## src/rtl/pipe_reg_amisha.sv

```systemverilog
// Stallable DEPTH-stage register pipeline with valid/ready, bubble collapsing, flush and occupancy count.
// Latency DEPTH-1 cycles from acceptance edge; in_ready falls only when every stage is full and out_ready is low.
module pipe_reg_amisha #(
    parameter int               WIDTH       = 8,
    parameter int               DEPTH       = 3,
    parameter logic [WIDTH-1:0] RESET_VALUE = '0
) (
    input  logic                       clk_amisha,
    input  logic                       reset_n_amisha,
    input  logic                       flush_amisha,
    input  logic                       in_valid_amisha,
    output logic                       in_ready_amisha,
    input  logic [WIDTH-1:0]           in_data_amisha,
    output logic                       out_valid_amisha,
    input  logic                       out_ready_amisha,
    output logic [WIDTH-1:0]           out_data_amisha,
    output logic [$clog2(DEPTH+1)-1:0] count_amisha
);

    localparam int CW = $clog2(DEPTH + 1);

    logic [DEPTH-1:0] v_q, v_d;
    logic [WIDTH-1:0] d_q [DEPTH];
    logic [WIDTH-1:0] d_d [DEPTH];
    logic [DEPTH-1:0] en;
    logic [CW-1:0]    cnt;

    // A stage may load if it is empty or everything downstream of it can move.
    always_comb begin
        logic acc;
        acc = out_ready_amisha | ~v_q[DEPTH-1];
        en  = '0;
        en[DEPTH-1] = acc;
        for (int k = DEPTH - 2; k >= 0; k--) begin
            acc   = ~v_q[k] | acc;
            en[k] = acc;
        end
    end

    always_comb begin
        v_d = v_q;
        d_d = d_q;
        if (flush_amisha) begin
            v_d = '0;
        end else begin
            if (en[0]) begin
                v_d[0] = in_valid_amisha;
                if (in_valid_amisha) d_d[0] = in_data_amisha;
            end
            for (int k = 1; k < DEPTH; k++) begin
                if (en[k]) begin
                    v_d[k] = v_q[k-1];
                    if (v_q[k-1]) d_d[k] = d_q[k-1];
                end
            end
        end
    end

    always_ff @(posedge clk_amisha) begin
        if (!reset_n_amisha) begin
            v_q <= '0;
            for (int k = 0; k < DEPTH; k++) d_q[k] <= RESET_VALUE;
        end else begin
            v_q <= v_d;
            for (int k = 0; k < DEPTH; k++) d_q[k] <= d_d[k];
        end
    end

    always_comb begin
        cnt = '0;
        for (int k = 0; k < DEPTH; k++) cnt = cnt + CW'(v_q[k]);
    end

    assign in_ready_amisha  = en[0] & ~flush_amisha;
    assign out_valid_amisha = v_q[DEPTH-1];
    assign out_data_amisha  = d_q[DEPTH-1];
    assign count_amisha     = cnt;

endmodule

```

## config.mk

```make
export PLATFORM = ihp-sg13g2
export DESIGN_NAME = pipe_reg_amisha
export DESIGN_NICKNAME = d
export VERILOG_FILES = /design/src/rtl/pipe_reg_amisha.sv
export SDC_FILE = /design/constraint.sdc
export NUM_CORES = 1
export LEC_CHECK = 0
export BUFFER_PORTS_ARGS = -buffer_cell sg13g2_buf_2
export CORE_MARGIN = 25
export CORE_UTILIZATION = 45
export DETAILED_ROUTE_END_ITERATION = 10
export PLACE_DENSITY = 0.68
export SYNTH_ARGS = -nofsm -noshare
export SYNTH_HDL_FRONTEND = slang
export SYNTH_SLANG_ARGS = --single-unit
```

## constraint.sdc

```tcl
create_clock -name clk_amisha -period 1.8 [get_ports clk_amisha]
set_clock_uncertainty 0.05 [all_clocks]
set_input_delay 0.27 -clock clk_amisha [delete_from_list [all_inputs] [get_ports clk_amisha]]
set_output_delay 0.27 -clock clk_amisha [all_outputs]
set_load 0.01 [all_outputs]
```

Yosys cells after proc, flatten, opt, wreduce, memory -nomap -nowiden:

Index checks and enable logic that the tools add are counted.

* ROM bits: 0
* RAM bits: 0
* word-level logic and storage cells: 21
* memories kept: 0
* latch bits: 0
* input port bits: 13
* flip-flop bits (word level): 27

* $mul: 0
* $add $sub $neg: 2
* divide/modulo/power cells: 0
* multiplexer cells: 0
* shift operators: 0
* $lt $le $gt $ge: 0
* reduce and logical (&&, ||, !) cells: 4
* bitwise logic cells: 9
* eq/ne operators: 0

Operator list (number)
* $reduce_and A3 Y1: 3
* $not A1 Y1: 5
* $or A1 B1 Y1: 3
* $add A1 B1 Y2: 1
* $add A2 B1 Y2: 1
* $reduce_or A2 Y1: 1
* $and A1 B1 Y1: 1

Depth between registers and ports, before layout:

* word-level depth: 5
* gate-level depth with buffers: 5
* depth with buffers taken out: 3

Worst setup path after synthesis:

OpenSTA, ideal clock, no wires.

* path type: in2reg
* start: in out_ready_amisha
* end: reg d_q[10] (netlist name)
* arrival: 0.826 ns
* buffers on the path: 2
* slack: 0.802 ns
* data required time: 1.628 ns
* cell stages on the path: 5
* library setup time: 0.122 ns
* path through: nand2b_2 buf_8 o21ai_1 buf_4 mux2_1

* word-level cells in the longest chain between the ends: 3

Ends and longest elaborated chain
* start, declared: RTL line 15 `input logic out_ready_amisha,`
* $or A1 B1 Y1: RTL line 31 `acc = out_ready_amisha | ~v_q[DEPTH-1];`
* $or A1 B1 Y1: RTL line 35 `acc = ~v_q[k] | acc;`
* $reduce_and A3 Y1 (no line)
* end, declared: RTL line 23 `logic [WIDTH-1:0] d_q [DEPTH];`

No other way between the ends.
A chain may end at the register's enable or synchronous reset.

Final worst setup path:

* start: reg v_q[1]
* end: reg d_q[9] (netlist name)

* word-level cells in the longest chain between the ends: 3

Ends and longest elaborated chain
* start, declared: RTL line 22 `logic [DEPTH-1:0] v_q, v_d;`
* start signal, assigned: RTL line 64 `v_q <= v_d;`
* $not A1 Y1: RTL line 35
* $or A1 B1 Y1: RTL line 35
* $reduce_and A3 Y1 (no line)

No other way between the ends.

==> impl_results.md <==
- Starting DRT DRC Count: 59
- Max Cap Violations: 0
- Initial antenna violation count: 0
- # IOs: 25
- First-pass GRT wire length: 5410 um
- H-Tree Depth: 2
- Slew headroom: between 70% and 80%
- Tightest Pin Transition: 518 ps
- CTS max path bufs: 2
- DIE AREA: between 0.015 and 0.02 sq mm
- Most used DFF post-synth: dfrbpq_1
- RSZ-0062 raised after global routing: no
- Sum Neg Setup Slack: 0 ps
- CP endpoint kind: flop
- Worst IR drop on VDD: approximately 2.5 mV
- Root Buffer: buf_4
- Yosys reg bits: 27
- Mapped cell area: 0.00240 sq mm
- Well-tap cell count: 0
- Die width: 123 um
- DR WL/cell: 19.8 um
- Max-fanout violation count: 0
- DR WL Metal3: 1660 um
- Chip Height: 123 um
- CTS tree: done
- Register area share after synthesis: 55.2%
- Pwr/cell area: 395 mW/mm^2
- Xor-xnor portion of the synthesized cell area: under 10%
- Mux share of post-synthesis cell area: 12.1%
- Cell variety after synth: 19
- First-pass DRT Iterations: 4
- Simple-Gate Fraction of Synth Area: 16.5%
- Worst-Skew Late Latency: ~200 ps
- Min-Delay Path Class: in2reg
- Min Hold Slack: 187 ps
- Yosys Warn Count: 1
- Routed Metal2 length: 1790 um
- Largest net degree at the start of global routing: 9
- Status: complete, no violations
- NumNets Final: 189
- Synth Instances: 128
- CP arrival: 1200 ps
- Commonest cells in the netlist: dfrbpq_1, and2_1, mux2_1, a21oi_1, buf_1
- Crit Path Class: reg2reg
- Finished Core Util: 56.6%
- GR Util All Layers: under 10%
- Final wirelength: 3460 um
- P&R area growth vs syn: 16.4%
- Non-Filler Instances: between 150 and 200
- Row cnt: 18
- Hpwl dp: approximately 2800 um
- Fin. max-slew vios: 0
- Leak: 146 nW
- Initial core utilization: 48.6%
- Placed cell count: 169
- Hold Vio Cnt, Final: 0
- Area leader, netlist: dfrbpq_1
- Share of layout cells above drive strength 1: 18.3%
- Post-layout minimum cycle time: 1170 ps
- Top post-synthesis cells by area: dfrbpq_1, mux2_1, and2_1
- GP Congestion: 0.467
- Largest family of logic cells by synthesized area: simple AND/OR/NAND/NOR gates
- CTS Hold Buffers Added: 0
- Fillers: 271
- Synth Area per Inst: 18.7 sq um
- Grt total ovfl: 0
- N_diodes: 0
- Via/cell ratio: 4.86
- Vias: approximately 850
- Compound-gate portion of the synthesized area: 8.93%
- Most numerous cell in the Yosys netlist: dfrbpq_1
- Fin crit share: 65.2%
- CTS Buf Count: 5
- CTS sink cnt: 27
- CP Data Required Time: 1830 ps
- Clock transition at path regs: 50 ps
- CORE AREA: 0.00493 sq mm
- Worst Setup Start Kind: flop
- Share of the synthesized area in the top cell type: 55.2%
- Number of global-route vias before repair: between 900 and 1000
- Post-CTS setup buffers: 0
- PostCTS Resize Cnt: 0
- DRC Markers: 0
- Worst R2R Setup Slack: 630 ps
- Final setup viols: 0
- PortBufs: 24
- Routed wl Metal4: approximately 4 um
- ANT nets after route: 0
- Fmax: approximately 0.85 GHz
- CP Max Fanout: 8
-- cells by family after synthesis --
group	Yosys count
and+or+nand+nor	43
DFF	27
AOI/OAI and AO/OA	23
muxes	16
buffers and inverters	16
xor gates and xnor gates	2
other	1
-- through the flow --
step	power, mW	setup slack (ps)	cell area [sq um]
after floorplan	0.872	802	2590
after global placement	0.887	500	2710
after detailed placement	0.889	474	2710
after CTS	1.11	597	2790
after global routing	1.14	494	2790
final	1.10	626	2790
-- report_power, final --
part / switching, mW / internal, mW
sequential: 0.00248 / 0.822
combinational: 0.0259 / 0.0269
clock: 0.121 / 0.104
total: 0.150 / 0.953
-- cell usage in the layout (no fill, tap or decap), types with 2 or more instances in the layout --
cell / synthesis / layout
a21oi_1: 12 / 12
and2_1: 25 / 25
buf_1: 11 / 5
buf_2: 1 / 24
buf_4: 1 / 5
dfrbpq_1: 27 / 27
inv_1: 2 / 3
mux2_1: 16 / 16
nand2b_1: 4 / 4
nand3_1: 8 / 8
nor2_1: 2 / 2
nor2b_1: 2 / 2
o21ai_1: 10 / 10
tiehi: 1 / 27
xnor2_1: 2 / 2
-- worst max-delay path, stage by stage (launching register included) --
cell      delay, ps
dfrbpq_1        260
inv_1            70
o21ai_1         420
mux2_1          260
-- layout make-up --
cell class / count / area (sq um) / area share [%]
clock buffers: 5 / 72.6 / 2.60
clock inverters: 1 / 5.44 / 0.195
inverters: 2 / 10.9 / 0.390
multi-input cells: 84 / 929 / 33.3
flip-flops and latches: 27 / 1320 / 47.4
tie cells: 27 / 196 / 7.02
repair buffers: 29 / 254 / 9.10
-- sequential cells by signal (all words and copies together) (netlist names) --
name             count
d_q                 16
out_data_amisha      8
v_q                  3
-- routing by layer --
layer / share of wire [%] / GRT usage, % / vias up
Metal1: - / - / 508
Metal2: 52 / 7.19 / 341
Metal5: 0 / 0 / -
Metal3: 48 / 5.87 / 2
Metal4: 0.12 / 0 / 0
-- final timing paths --
check	start	to	cells after the start
hold reg to reg	d_q[8]	out_data_amisha[0]	2
setup reg to reg	v_q[1]	d_q[9]	3
setup / recovery	v_q[1]	d_q[9]	3
hold / removal	in_valid_amisha	v_q[0]	3
(Power assumes the default switching activity.)
